<file path="src/rtl/primo_prefetch_if.sv">
// -----------------------------------------------------------------------------
// primo_prefetch_if
// Bundles every handshake and data signal around primo_prefetch: the control
// link to one primogen core and the FIFO read port seen by the consumer.
//
// Signals (W = 1 << WIDTH_LOG):
//   en        prefetch enable from board logic
//   pg_go     one-cycle start pulse to primogen
//   pg_ready  primogen ready
//   pg_error  primogen error
//   pg_res    primogen result [W-1:0]
//   valid     FIFO non-empty
//   data      FIFO head, first-word-fall-through [W-1:0]
//   pop       consume FIFO head
//   err       sticky error flag
//   level     stored entry count [DEPTH_LOG:0]
//
// Modports:
//   master  the prefetch controller
//   slave   the surrounding environment (primogen core plus consumer)
// -----------------------------------------------------------------------------
interface primo_prefetch_if #(
   parameter int WIDTH_LOG = 4,
   parameter int DEPTH_LOG = 2
) ();
   localparam int W = 1 << WIDTH_LOG;

   logic             en;
   logic             pg_go;
   logic             pg_ready;
   logic             pg_error;
   logic [W-1:0]     pg_res;
   logic             valid;
   logic [W-1:0]     data;
   logic             pop;
   logic             err;
   logic [DEPTH_LOG:0] level;

   modport master (
      input  en, pg_ready, pg_error, pg_res, pop,
      output pg_go, valid, data, err, level
   );

   modport slave (
      output en, pg_ready, pg_error, pg_res, pop,
      input  pg_go, valid, data, err, level
   );
endinterface

</file>
<file path="src/rtl/primo_prefetch.sv">
// -----------------------------------------------------------------------------
// primo_prefetch
// Sequences one primogen core and buffers its results in a small FIFO so a
// consumer can pop primes with single-cycle latency. A new search is started
// only when a FIFO slot can be reserved for its result, so a push never lands
// on a full FIFO.
//
// Ports:
//   clk      single clock
//   rst      asynchronous, active-high reset (primogen must share it)
//   bus      primo_prefetch_if.master: en, pg_go, pg_ready, pg_error, pg_res,
//            valid, data, pop, err, level
//
// Optional feature, macro PRIMO_PREFETCH_STATS_EN:
//   issued   [31:0] saturating count of pg_go pulses since reset
//   stalls   [31:0] saturating count of IDLE cycles with en=1 and FIFO full
// -----------------------------------------------------------------------------
module primo_prefetch #(
   parameter int WIDTH_LOG = 4,
   parameter int DEPTH_LOG = 2
) (
   input  logic             clk,
   input  logic             rst,
   primo_prefetch_if.master bus
`ifdef PRIMO_PREFETCH_STATS_EN
   ,
   output logic [31:0]      issued,
   output logic [31:0]      stalls
`endif
);
   localparam int W     = 1 << WIDTH_LOG;
   localparam int DEPTH = 1 << DEPTH_LOG;
   // A depth-1 FIFO still gets a one-bit pointer that simply never moves.
   localparam int AW    = (DEPTH_LOG > 0) ? DEPTH_LOG : 1;
   localparam int LW    = DEPTH_LOG + 1;

   localparam logic [LW:0]   DEPTH_OCC = (LW + 1)'(DEPTH);
   localparam logic [AW-1:0] PTR_LAST  = AW'(DEPTH - 1);

   typedef enum logic [2:0] {
      IDLE  = 3'd0,
      ISSUE = 3'd1,
      SKIP  = 3'd2,
      WAIT  = 3'd3,
      HALT  = 3'd4
   } state_t;

   // Modulo-DEPTH pointer increment (DEPTH is a power of two but may be 1).
   function automatic logic [AW-1:0] ptr_inc(input logic [AW-1:0] p);
      logic [AW-1:0] r;
      if (p == PTR_LAST) begin
         r = {AW{1'b0}};
      end else begin
         r = p + AW'(1);
      end
      return r;
   endfunction

   state_t          state_q, state_d;
   logic            pending_q, pending_d;
   logic            pg_go_q, pg_go_d;
   logic            err_q, err_d;
   logic [AW-1:0]   wr_ptr_q, wr_ptr_d;
   logic [AW-1:0]   rd_ptr_q, rd_ptr_d;
   logic [LW-1:0]   level_q, level_d;
   logic            valid_q, valid_d;
   logic [W-1:0]    data_q, data_d;
   logic [W-1:0]    mem_q [DEPTH];
   logic [W-1:0]    mem_d [DEPTH];

   logic            push;
   logic            pop_ok;
   logic [LW:0]     occ;

   // Stored entries plus the slot reserved for an in-flight search.
   assign occ = {1'b0, level_q} + {{LW{1'b0}}, pending_q};

   // Next-state decode, slot reservation and sticky error capture
   always_comb begin
      state_d   = state_q;
      pending_d = pending_q;
      err_d     = err_q;
      push      = 1'b0;
      case (state_q)
         IDLE: begin
            if (bus.pg_error) begin
               state_d = HALT;
               err_d   = 1'b1;
            end else if (bus.en && bus.pg_ready && !err_q && (occ < DEPTH_OCC)) begin
               state_d   = ISSUE;
               pending_d = 1'b1;
            end else begin
               state_d = IDLE;
            end
         end
         ISSUE: state_d = SKIP;
         // primogen registers go late, so its ready is stale for one cycle.
         SKIP:  state_d = WAIT;
         WAIT: begin
            if (bus.pg_ready) begin
               pending_d = 1'b0;
               if (bus.pg_error) begin
                  err_d   = 1'b1;
                  state_d = HALT;
               end else begin
                  push    = 1'b1;
                  state_d = IDLE;
               end
            end else begin
               state_d = WAIT;
            end
         end
         HALT: state_d = HALT;
         default: begin
            state_d   = IDLE;
            pending_d = 1'b0;
         end
      endcase
      // go is registered so it is high exactly while the FSM sits in ISSUE.
      pg_go_d = (state_d == ISSUE);
   end

   // FIFO pointers, storage, occupancy and first-word-fall-through head
   always_comb begin
      pop_ok   = bus.pop && valid_q;
      mem_d    = mem_q;
      wr_ptr_d = wr_ptr_q;
      rd_ptr_d = rd_ptr_q;
      level_d  = level_q;
      if (push) begin
         mem_d[wr_ptr_q] = bus.pg_res;
         wr_ptr_d        = ptr_inc(wr_ptr_q);
      end else begin
         wr_ptr_d = wr_ptr_q;
      end
      if (pop_ok) begin
         rd_ptr_d = ptr_inc(rd_ptr_q);
      end else begin
         rd_ptr_d = rd_ptr_q;
      end
      case ({push, pop_ok})
         2'b10:   level_d = level_q + LW'(1);
         2'b01:   level_d = level_q - LW'(1);
         default: level_d = level_q;
      endcase
      valid_d = (level_d != {LW{1'b0}});
      // Head is taken from next-cycle storage so a push into an empty FIFO
      // (or a push+pop at level 1) shows up on data right after the edge.
      if (valid_d) begin
         data_d = mem_d[rd_ptr_d];
      end else begin
         data_d = {W{1'b0}};
      end
   end

   // State and FIFO registers
   always_ff @(posedge clk or posedge rst) begin
      if (rst) begin
         state_q   <= IDLE;
         pending_q <= 1'b0;
         pg_go_q   <= 1'b0;
         err_q     <= 1'b0;
         wr_ptr_q  <= {AW{1'b0}};
         rd_ptr_q  <= {AW{1'b0}};
         level_q   <= {LW{1'b0}};
         valid_q   <= 1'b0;
         data_q    <= {W{1'b0}};
         for (int i = 0; i < DEPTH; i++) begin
            mem_q[i] <= {W{1'b0}};
         end
      end else begin
         state_q   <= state_d;
         pending_q <= pending_d;
         pg_go_q   <= pg_go_d;
         err_q     <= err_d;
         wr_ptr_q  <= wr_ptr_d;
         rd_ptr_q  <= rd_ptr_d;
         level_q   <= level_d;
         valid_q   <= valid_d;
         data_q    <= data_d;
         mem_q     <= mem_d;
      end
   end

   assign bus.pg_go = pg_go_q;
   assign bus.valid = valid_q;
   assign bus.data  = data_q;
   assign bus.err   = err_q;
   assign bus.level = level_q;

`ifdef PRIMO_PREFETCH_STATS_EN
   logic [31:0] issued_q, issued_d;
   logic [31:0] stalls_q, stalls_d;

   // Saturating issue and full-stall counters
   always_comb begin
      issued_d = issued_q;
      stalls_d = stalls_q;
      if (pg_go_d && (issued_q != 32'hFFFF_FFFF)) begin
         issued_d = issued_q + 32'd1;
      end else begin
         issued_d = issued_q;
      end
      if ((state_q == IDLE) && bus.en && (occ == DEPTH_OCC) &&
          (stalls_q != 32'hFFFF_FFFF)) begin
         stalls_d = stalls_q + 32'd1;
      end else begin
         stalls_d = stalls_q;
      end
   end

   // Statistics registers
   always_ff @(posedge clk or posedge rst) begin
      if (rst) begin
         issued_q <= 32'd0;
         stalls_q <= 32'd0;
      end else begin
         issued_q <= issued_d;
         stalls_q <= stalls_d;
      end
   end

   assign issued = issued_q;
   assign stalls = stalls_q;
`endif
endmodule

</file>
<file path="src/flat_wrapper.sv">
// flat-port wrapper written by rule: the top's interface ports become plain ports
module primo_prefetch_flat 
#(
   parameter int WIDTH_LOG = 4,
   parameter int DEPTH_LOG = 2
)
  (clk, rst, bus_en, bus_pg_ready, bus_pg_error, bus_pg_res, bus_pop, bus_pg_go, bus_valid, bus_data, bus_err, bus_level);
  primo_prefetch_if #(.WIDTH_LOG(WIDTH_LOG), .DEPTH_LOG(DEPTH_LOG)) bus_i ();
  input  logic clk;
  input  logic rst;
  input wire logic [$bits(bus_i.en)-1:0] bus_en;
  input wire logic [$bits(bus_i.pg_ready)-1:0] bus_pg_ready;
  input wire logic [$bits(bus_i.pg_error)-1:0] bus_pg_error;
  input wire logic [$bits(bus_i.pg_res)-1:0] bus_pg_res;
  input wire logic [$bits(bus_i.pop)-1:0] bus_pop;
  output wire logic [$bits(bus_i.pg_go)-1:0] bus_pg_go;
  output wire logic [$bits(bus_i.valid)-1:0] bus_valid;
  output wire logic [$bits(bus_i.data)-1:0] bus_data;
  output wire logic [$bits(bus_i.err)-1:0] bus_err;
  output wire logic [$bits(bus_i.level)-1:0] bus_level;
  assign bus_i.en = bus_en;
  assign bus_i.pg_ready = bus_pg_ready;
  assign bus_i.pg_error = bus_pg_error;
  assign bus_i.pg_res = bus_pg_res;
  assign bus_i.pop = bus_pop;
  assign bus_pg_go = bus_i.pg_go;
  assign bus_valid = bus_i.valid;
  assign bus_data = bus_i.data;
  assign bus_err = bus_i.err;
  assign bus_level = bus_i.level;
  primo_prefetch #(.WIDTH_LOG(WIDTH_LOG), .DEPTH_LOG(DEPTH_LOG)) u_core (.clk(clk), .rst(rst), .bus(bus_i));
endmodule
</file>
<file path="config.mk">
export PLATFORM = asap7
export DESIGN_NAME = primo_prefetch_flat
export DESIGN_NICKNAME = d
export VERILOG_FILES = /design/src/rtl/primo_prefetch_if.sv /design/src/rtl/primo_prefetch.sv /design/src/flat_wrapper.sv
export SDC_FILE = /design/constraint.sdc
export NUM_CORES = 1
export LEC_CHECK = 0
export BUFFER_PORTS_ARGS = -buffer_cell BUFx2_ASAP7_75t_R
export CORE_ASPECT_RATIO = 0.9
export CORE_MARGIN = 1
export CORE_UTILIZATION = 46
export CORNER = BC
export DETAILED_ROUTE_END_ITERATION = 8
export GPL_ROUTABILITY_DRIVEN = 0
export PLACE_DENSITY_LB_ADDON = 0.25
export SETUP_SLACK_MARGIN = 20.0
export SLEW_MARGIN = 5
export SYNTH_ARGS = -nofsm -noshare
export SYNTH_HDL_FRONTEND = slang
export SYNTH_SLANG_ARGS = --single-unit
</file>
<file path="constraint.sdc">
# times in ps, capacitances in fF
create_clock -name clk -period 300 [get_ports clk]
set_clock_uncertainty 20 [all_clocks]
set_input_delay 15 -clock clk [delete_from_list [all_inputs] [get_ports clk]]
set_output_delay 15 -clock clk [all_outputs]
set_load 1 [all_outputs]
</file>
# ---- After elaboration in Yosys (flattened, before gate mapping)
# Cells that the tools add are included.
dict set report word_totals {
  register_bits 94
  latchBits 0
  ramBits 0
  mem_bits_ro 0
  input_bits 22
  out_inout_bits 22
  word_cells 76
  n_memories 0
}
dict set report classes {
  addsub 5
  n_mul 0
  div_mod_pow 0
  magnitude_cmp 4
  eq_ne 12
  shift 0
  n_mux 27
  bitwise 3
  n_reduce_logical 12
}
# operator n
set ops {}
lappend ops {{bitwise mux 64 bit} 1}
lappend ops {{2-to-1 mux 16 bit} 4}
lappend ops {{2-to-1 mux 64 bit} 1}
lappend ops {{binary-select mux 16 bit (select 2 bit)} 1}
lappend ops {{demux 16 bit (select 2 bit)} 1}
lappend ops {{one-hot mux 3 bit (5 select lines)} 1}
lappend ops {{2-to-1 mux 1 bit} 9}
lappend ops {{2-to-1 mux 3 bit} 3}
lappend ops {{equality test 2 bit (second input constant)} 3}
lappend ops {{equality test 3 x 1 -> 1 bit (second input constant)} 2}
lappend ops {{equality test 3 x 2 -> 1 bit (second input constant)} 2}
lappend ops {{>= comparator 3 bit (second input constant)} 2}
lappend ops {{2-to-1 mux 2 bit} 3}
lappend ops {{NOT 2 -> 3 bit} 2}
lappend ops {{one-hot mux 3 bit (2 select lines)} 1}
lappend ops {{logical AND 1 bit} 5}
lappend ops {{adder 2 x 1 -> 2 bit (second input constant)} 2}
lappend ops {{adder 3 x 1 -> 4 bit} 1}
lappend ops {{less-than comparator 4 x 3 -> 1 bit (second input constant)} 1}
lappend ops {{!= test 2 bit (second input constant)} 2}
lappend ops {{AND reduction 4 bit} 1}
lappend ops {{adder 3 x 1 -> 3 bit (second input constant)} 1}
lappend ops {{equality test 3 bit (second input constant)} 1}
lappend ops {{logical NOT 3 bit} 1}
lappend ops {{12 further kinds} 12}

# ---- Longest topological paths before layout
# Gate-level depths: netlist of the first run.
dict set report depth {
  depth_word 11
  depth_mapped 9
  depth_no_buf 7
}

# ---- Least setup slack after synthesis of the first run
# OpenSTA, ideal clock, no wires.
dict set report synth_path {
  path_type {reg-to-reg}
  from {reg u_core.state_q[1]}
  to {reg u_core.data_q[15], in the netlist u_core.bus.data[15]}
  setup_time_ps 14.7
  arrival_ps 210.0
  required_ps 265.3
  setup_slack_ps 55.4
  stages_incl_launch_ff 9
  path_buffers 3
  cell_sequence {DFFASRHQNx1 -> BUFx6f -> OR5x2 -> OR3x1 -> BUFx3 -> BUFx6f -> NAND2x1 -> AO33x2 -> OA21x2}
}
dict set report synth_between {
  elab_chain_len 7
  elab_cells_between_ends 11
  cone_classes {eq/ne: 3; mux: 7; reduce/logical: 1}
}
# element line
set synth_rtl {}
lappend synth_rtl {{start, declared} primo_prefetch.sv:59} ;# state_t state_q, state_d;
lappend synth_rtl {{start signal, assigned} primo_prefetch.sv:172} ;# state_q <= state_d;
lappend synth_rtl {{equality test 3 x 2 -> 1 bit (*)} primo_prefetch.sv:84} ;# case (state_q)
lappend synth_rtl {{2-to-1 mux 1 bit (*)} primo_prefetch.sv:84}
lappend synth_rtl {{2-to-1 mux 64 bit} primo_prefetch.sv:130} ;# if (push) begin
lappend synth_rtl {{binary-select mux 16 bit (select 2 bit)} primo_prefetch.sv:150} ;# data_d = mem_d[rd_ptr_d];
lappend synth_rtl {{2-to-1 mux 16 bit (implied by the code) (2 in a row)} primo_prefetch.sv:150}
lappend synth_rtl {{2-to-1 mux 16 bit (*)} primo_prefetch.sv:149} ;# if (valid_d) begin
lappend synth_rtl {{named net u_core.data_d[15]} primo_prefetch.sv:67} ;# logic [W-1:0] data_q, data_d;
lappend synth_rtl {{end signal, assigned} primo_prefetch.sv:167} ;# data_q <= {W{1'b0}};
lappend synth_rtl {{end signal, assigned} primo_prefetch.sv:180} ;# data_q <= data_d;
lappend synth_rtl {{end, declared} primo_prefetch.sv:67}
# The timed path passes the listed nets; every way through them passes the cells marked *. The select of a mux whose other input is x is not followed.
# A chain may end at the register's enable or synchronous reset.

# ---- Worst setup path after layout of the first run
dict set report layout_path {
  from {reg u_core.state_q[0]}
  to {reg u_core.data_q[7], in the netlist u_core.bus.data[7]}
}
# Same word-level chain as after synthesis.

==> results by group, run 1 <==
Synthesis
  • #FFs+latches synth: 94
  • Syn avg cell area: 0.156 um2
  • Ranking of synthesized cells by area: DFFASRHQNx1 (53%), NAND2x1 (7.0%), AOI21x1 (5.2%)
  • Gate Count Post-Synth: 433
  • Share of the synthesized area in the top cell type: 0.529
  • Cell variety after synth: 29
  • Cell taking the most area after synthesis: DFFASRHQNx1
  • Seq/Total Area, Yosys: 0.529
  • Synth Cell Area: 67.4 um2
  • Synth warn: 1

Final layout
  • Layout cell share with drive strength beyond 1: 0.402
  • Commonest cells after routing, fill and taps aside: BUFx2 (121), DFFASRHQNx1 (94), TIEHIx1 (94)
  • # fillers: 751
  • # nets final: 669
  • Layout area overhead: 23.3%
  • Area occupied by multi-input gates: 26.8 um2
  • Antenna cells: 0
  • Most common cell after layout, fill and taps aside: BUFx2
  • FF+latch area: 35.6 um2
  • Design area: 83.1 um2

Global routing
  • Total track usage: 0.0900
  • Largest net degree at the start of global routing: 32
  • Vias in the first global route: 4596
  • Total congestion overflow: 0
  • First-pass GRT wire length: 2250 um

Floorplan
  • Core Area: 144 um2
  • Die area: 199 um2
  • Row count: 42
  • Starting Density: 0.468
  • Die Span Y: 13.5 um
  • Chip width: 14.8 um
  • Io pins: 44

Pwr
  • Leak: 0.0468 uW
  • Switching Fraction: 0.329
  • Peak VDD IR: 6340 uV
  • PwrDens: 18300 mW/mm2
  • Flop pwr share: 0.363
  • Psw: 500 uW
  • Comb power frac: 0.461
  • Internal power: 1020 uW
  • Final Power: 1520 uW
  • Clock Power Share: 0.177

Worst setup path
  • WP data arrival: 294 ps
  • Worst Path Required: 325 ps
  • Crit path kind: reg -> reg
  • Setup crit end kind: flip-flop
  • CP Launch Type: flip-flop
  • CP bufs+invs: 2
  • Cell family with most CP delay: simple AND/OR/NAND/NOR gates
  • Crit path cell chain: INVx1 -> AND5x2 -> NAND2x1 -> BUFx3 -> OR2x2 -> AO33x2 -> OA21x2
  • Crit Path Max Fanout: 20
  • CP max-delay cell: DFFASRHQNx1
  • CP peak stage delay: 59 ps

Timing
  • Hold WS: 2.15 ps
  • Fin. Hold Viols: 0
  • Measured slew at the worst slew-check pin: 116 ps
  • Minimum clock period: 269 ps
  • Setup TNS: 0 ps
  • Endpoints failing setup: 0
  • Peak Freq: 3720 MHz
  • Fin crit share: 0.897
  • Slew headroom: 0.639
  • Post-route setup slack: 31.0 ps
  • RSZ-0062 raised after global routing: false
  • Pins Over Slew Limit: 0

Routing
  • Vias: 4901
  • Drt wl/cell: 1.91 um
  • Total iterations of the first detailed-routing run: 4
  • Remaining DRCs: 0
  • Via-to-Cell Ratio: 6.67
  • Final WL: 1410 um
  • Antenna Nets Post-Route: 0
  • Number of DRC markers in iteration 0: 104

Clock tree
  • Maximum buffer depth of the clock tree: 2
  • CTS clk-pin slew, worst paths: 20 ps
  • Total CTS buffers: 9
  • CTS resizes: 0
  • Clock Root Buffer: BUFx4
  • Max H-tree Level: 3
  • CTS tree: built
  • Worst skew pair latency: 50 ps
  • Clock Sinks: 94

Placed design
  • Placed Area: 75.8 um2
  • Dpl hpwl: 897 um
  • Post-Place Setup Slack: 37.6 ps
  • IO buf count: 43

Run status
  • Status: finished, final reports clean

Run
  • Maxcap violations: 0

Min path
  • Worst min path class: in -> reg
-- final timing paths --
check                             startpoint  cells past startpoint                  end  slack (ps)
max reg2reg                u_core.state_q[0]                      7   u_core.bus.data[7]          31
max                        u_core.state_q[0]                      7   u_core.bus.data[7]          31
min in group asynchronous                rst                      5     u_core.mem_q[45]           3
min reg2reg                 u_core.mem_q[48]                      1     u_core.mem_q[48]          18
min                                  bus_pop                      5   u_core.rd_ptr_q[0]           2
max in group asynchronous                rst                      6  u_core.bus.level[1]         189
-- what timing repair did --
action,CTS,global route
hold endpoints to repair,126,0
hold buffers,78,0
setup buffers,0,0
-- registers in the layout (all words and copies together) (netlist names) --
name and flops:
u_core.mem_q 64, u_core.bus.data 16, u_core.bus.level 3, u_core.state_q 3, u_core.rd_ptr_q 2, u_core.wr_ptr_q 2
u_core.bus.err 1, u_core.bus.pg_go 1, u_core.bus.valid 1, u_core.pending_q 1
-- metrics by stage --
stage	std cells	utilization
after floorplan	526	-
after global placement	642	0.527
after detailed placement	642	0.527
after CTS	735	0.577
after global routing	735	0.577
final	735	0.577
-- power groups by stage --
stage                     combinational (uW)  sequential (uW)  clock (uW)
after detailed placement                 680              565           0
after floorplan                          561              557           0
after CTS                                698              551         271
after global routing                     726              553         283
final                                    699              550         268
after global placement                   673              564           0
-- cell type report --
class / instances / area share
tie cells: 94 / 0.0495
clock inverters: 5 / 0.00491
repair buffers: 138 / 0.124
multi-input cells: 260 / 0.322
flip-flops and latches: 94 / 0.429
well taps: 84 / 0.0295
inverters: 50 / 0.0272
clock buffers: 10 / 0.0139
-- Yosys cell counts, drive strengths merged --
master      n
NAND2      55
AND3       20
AND2       39
AND4       17
OR3         8
AO32       15
OA211       1
AOI21      30
OR2        20
AO21        6
OR5         3
OA21       16
XOR2        2
INV        50
XNOR2       6
AO33       17
OAI21       1
AND5        2
TIEHI       1
NOR2        2
DFFASRHQN  94
BUF        28
-- worst register-to-register path: stages, from the launching register on --
cell and delay (ps):
DFFASRHQNx1 59, INVx1 19, AND5x2 43, NAND2x1 13, BUFx3 26, OR2x2 41, AO33x2 29, OA21x2 17
-- layer usage --
layer,global-route usage,routed length (um),vias to the layer above
M7,0,0,-
M6,0,0,0
M5,0.0177,27,0
M4,0.0323,132,33
M3,0.181,711,271
M2,0.211,535,2798
M1,-,-,1799
-- kinds of logic after synthesis --
logic type | share of synthesized area
AND/OR/NAND/NOR | 0.228
flip-flops | 0.529
AO/OA/AOI/OAI | 0.150
buffers and inverters | 0.0736
XOR/XNOR | 0.0193
other | 0.000649
Note: power is estimated with default switching activity, not from simulation.
==> run 2: changes to the inputs <==
- ABC_AREA: unset -> 1
==> run 2 against run 1 <==
Count of clock-buffer cells in the layout grew 4. Via count grew 23%. Clock power grew 10%. Largest power group unchanged.
==> results by group, run 2 <==
Synthesis
  • Share of the synthesized area in the top cell type: 0.429 (was 0.529)
  • Top-count cell post-synth: DFFASRHQNx1 (unchanged)
  • Gate Count Post-Synth: 580 (was 433)
  • Cell taking the most area after synthesis: DFFASRHQNx1 (unchanged)
  • Synth Cell Area: 83.1 um2 (was 67.4 um2)
  • #FFs+latches synth: 94 (unchanged)
  • Ranking of synthesized cells by area: DFFASRHQNx1 (43%), AOI21x1 (11%), OAI21x1 (9.7%) (was DFFASRHQNx1 (53%), NAND2x1 (7.0%), AOI21x1 (5.2%))
  • Cell variety after synth: 30 (was 29)
  • Synth warn: 1 (unchanged)
  • Asr flop ratio synth: 1.00 (unchanged)
  • Seq/Total Area, Yosys: 0.429 (was 0.529)
  • Post-synth top cells: DFFASRHQNx1 (94), AOI21x1 (81), INVx1 (80), NAND2x1 (72), OAI21x1 (69) (was DFFASRHQNx1 (94), NAND2x1 (54), INVx1 (46), AND2x2 (39), AOI21x1 (30))
  • Syn avg cell area: 0.143 um2 (was 0.156 um2)
  • Top_reg_cell synth: DFFASRHQNx1 (unchanged)

Min path
  • Hold Path Stages: 6 (was 5)
  • Worst min path class: in -> reg (unchanged)
  • Critical hold path startpoint: bus_pg_res[3] (was bus_pop)
  • Worst min-delay path endpoint: u_core.mem_q[51] (was u_core.rd_ptr_q[0])

Clock tree
  • Clock Root Buffer: BUFx4 (unchanged)
  • Hold buffer count at cts: 80 (was 78)
  • Maximum buffer depth of the clock tree: 2 (unchanged)
  • Post-CTS Setup Bufs: 0 (unchanged)
  • CTS tree: built (unchanged)
  • CTS resizes: 0 (unchanged)
  • Total CTS buffers: 9 (unchanged)
  • Max H-tree Level: 3 (unchanged)
  • CTS clk-pin slew, worst paths: 21 ps (was 20 ps)
  • Clock Sinks: 94 (unchanged)
  • Worst skew pair latency: 49 ps (was 50 ps)

Timing
  • RSZ-0062 raised after global routing: false (unchanged)
  • Fin crit share: 0.878 (was 0.897)
  • Slew headroom: 0.327 (was 0.639)
  • Peak Freq: 3800 MHz (was 3720 MHz)
  • Measured slew at the worst slew-check pin: 215 ps (was 116 ps)
  • Pins Over Slew Limit: 0 (unchanged)
  • Setup TNS: 0 ps (unchanged)
  • Endpoints failing setup: 0 (unchanged)
  • Fin. Hold Viols: 0 (unchanged)
  • Minimum clock period: 263 ps (was 269 ps)

Final layout
  • Most common cell after layout, fill and taps aside: BUFx2 (unchanged)
  • Fin util: 0.568 (was 0.577)
  • Layout cell share with drive strength beyond 1: 0.232 (was 0.402)
  • Largest register FFs: 64 (unchanged)
  • Top reg by flops: u_core.mem_q (unchanged)
  • # fillers: 914 (was 751)
  • Layout area overhead: 19.5% (was 23.3%)
  • # nets final: 811 (was 669)
  • Antenna cells: 0 (unchanged)
  • Commonest cells after routing, fill and taps aside: BUFx2 (126), DFFASRHQNx1 (94), TIEHIx1 (94) (was BUFx2 (121), DFFASRHQNx1 (94), TIEHIx1 (94))

Floorplan
  • Die Span Y: 14.8 um (was 13.5 um)
  • Starting Density: 0.475 (was 0.468)
  • Die area: 239 um2 (was 199 um2)
  • Core Area: 175 um2 (was 144 um2)
  • Row count: 46 (was 42)
  • Io pins: 44 (unchanged)
  • Chip width: 16.2 um (was 14.8 um)

Worst setup path
  • WP data arrival: 279 ps (was 294 ps)
  • Worst r2r dst: u_core.bus.data[11] (was u_core.bus.data[7])
  • R2R setup slack: 37 ps (was 31 ps)
  • Crit path kind: reg -> reg (unchanged)
  • CP startpoint: u_core.state_q[2] (was u_core.state_q[0])
  • CP Launch Type: flip-flop (unchanged)
  • R2R Path Start: u_core.state_q[2] (was u_core.state_q[0])
  • Worst Path Required: 316 ps (was 325 ps)
  • Reg2Reg Depth: 9 (was 7)
  • Setup crit end kind: flip-flop (unchanged)
  • Crit Path Max Fanout: 17 (was 20)

Global routing
  • Total track usage: 0.0945 (was 0.0900)
  • Vias in the first global route: 5537 (was 4596)
  • Largest net degree at the start of global routing: 95 (was 32)
  • First-pass GRT wire length: 2850 um (was 2250 um)
  • Total congestion overflow: 0 (unchanged)

Routing
  • Vias: 6016 (was 4901)
  • Number of DRC markers in iteration 0: 122 (was 104)
  • Drt wl/cell: 2.02 um (was 1.91 um)
  • Total iterations of the first detailed-routing run: 4 (unchanged)
  • Remaining DRCs: 0 (unchanged)
  • Antenna Nets Post-Route: 0 (unchanged)
  • Final WL: 1790 um (was 1410 um)
  • Via-to-Cell Ratio: 6.79 (was 6.67)

Run
  • Maxcap violations: 0 (unchanged)

Placed design
  • Dpl hpwl: 1180 um (was 897 um)
  • IO buf count: 43 (unchanged)

Pwr
  • Leak: 0.0497 uW (was 0.0468 uW)
  • PwrDens: 15400 mW/mm2 (was 18300 mW/mm2)
  • Peak VDD IR: 7260 uV (was 6340 uV)

Run status
  • Status: finished, final reports clean (unchanged)
[run 2: cell count changes after synthesis, moves of 18 or more]
cell	change
OR4x1	+32
AO21x1	+31
NAND3x1	+38
AND2x2	-37
AND3x1	-19
NAND2x1	+18
AOI21x1	+51
OAI21x1	+68
OR2x2	-19
INVx1	+34
[run 2: how the worst max path moves through the flow]
| stage | cells after the start | slack, ps | endpoint |
|---|---|---|---|
| CTS | 9 | 39 | u_core.bus.data[7] |
| floorplan | 9 | 55 | u_core.bus.data[15] |
| finish | 9 | 37 | u_core.bus.data[11] |
| global route | 9 | 26 | u_core.bus.data[7] |
| detailed placement | 9 | 41 | u_core.bus.data[11] |
| global placement | 9 | 46 | u_core.bus.data[12] |
[run 2: layout make-up]
class	instances	area (um2)	share of cell area
inverters	90	4.16	0.0418
clock buffers	14	1.65	0.0166
tie cells	94	4.11	0.0414
flip-flops and latches	94	35.6	0.359
well taps	92	2.68	0.0270
multi-input cells	361	40.4	0.407
repair buffers	139	10.5	0.106
clock inverters	2	0.160	0.00161
[run 2: power by group]
group | switching, uW | leakage (uW) | internal [uW]
Combinational | 510 | 0.0375 | 250
Sequential | 29.4 | 0.0108 | 442
Clock | 160 | 0.00142 | 136
[run 2: cell families (layout without fill, tap and decap cells)]
family | after synthesis | count (layout) | synth area share
AO/OA/AOI/OAI | 189 | 189 | 0.252
AND/OR/NAND/NOR | 168 | 168 | 0.227
buffers and inverters | 124 | 245 | 0.0842
flip-flops | 94 | 94 | 0.429
XOR/XNOR | 4 | 4 | 0.00772
other | 1 | 94 | 0.000526
[run 2: critical path, cell delays in order, from the launching register on]
cell and delay, ps:
DFFASRHQNx1 59, INVx2 19, NOR3x2 21, NAND2x2 22
NOR2x1 12, OAI21x1 11, NAND2x1 10, NAND2x1 15
NOR2x2 33, AOI21x1 19
[run 2: through the flow]
step	total power [uW]	hold slack (ps)	setup slack, ps	instance area (um2)	std cells
finish	1530	6.09	36.7	99.4	886
global route	1580	5.35	26.2	99.4	886
CTS	1530	5.15	38.7	99.3	885
detailed placement	1220	16.6	41.5	91.6	789
global placement	1220	15.8	46.4	91.6	789
floorplan	1090	-2.68	55.2	87.2	673
[run 2: layer usage]
layer | share of wire | vias to the layer above | global-route usage | wire, um
M7 | 0 | - | 0 | 0
M6 | 0 | 0 | 0 | 0
M5 | 0.025 | 0 | 0.0237 | 44
M4 | 0.097 | 49 | 0.0163 | 173
M3 | 0.49 | 350 | 0.185 | 871
M2 | 0.39 | 3376 | 0.236 | 701
M1 | - | 2241 | - | -
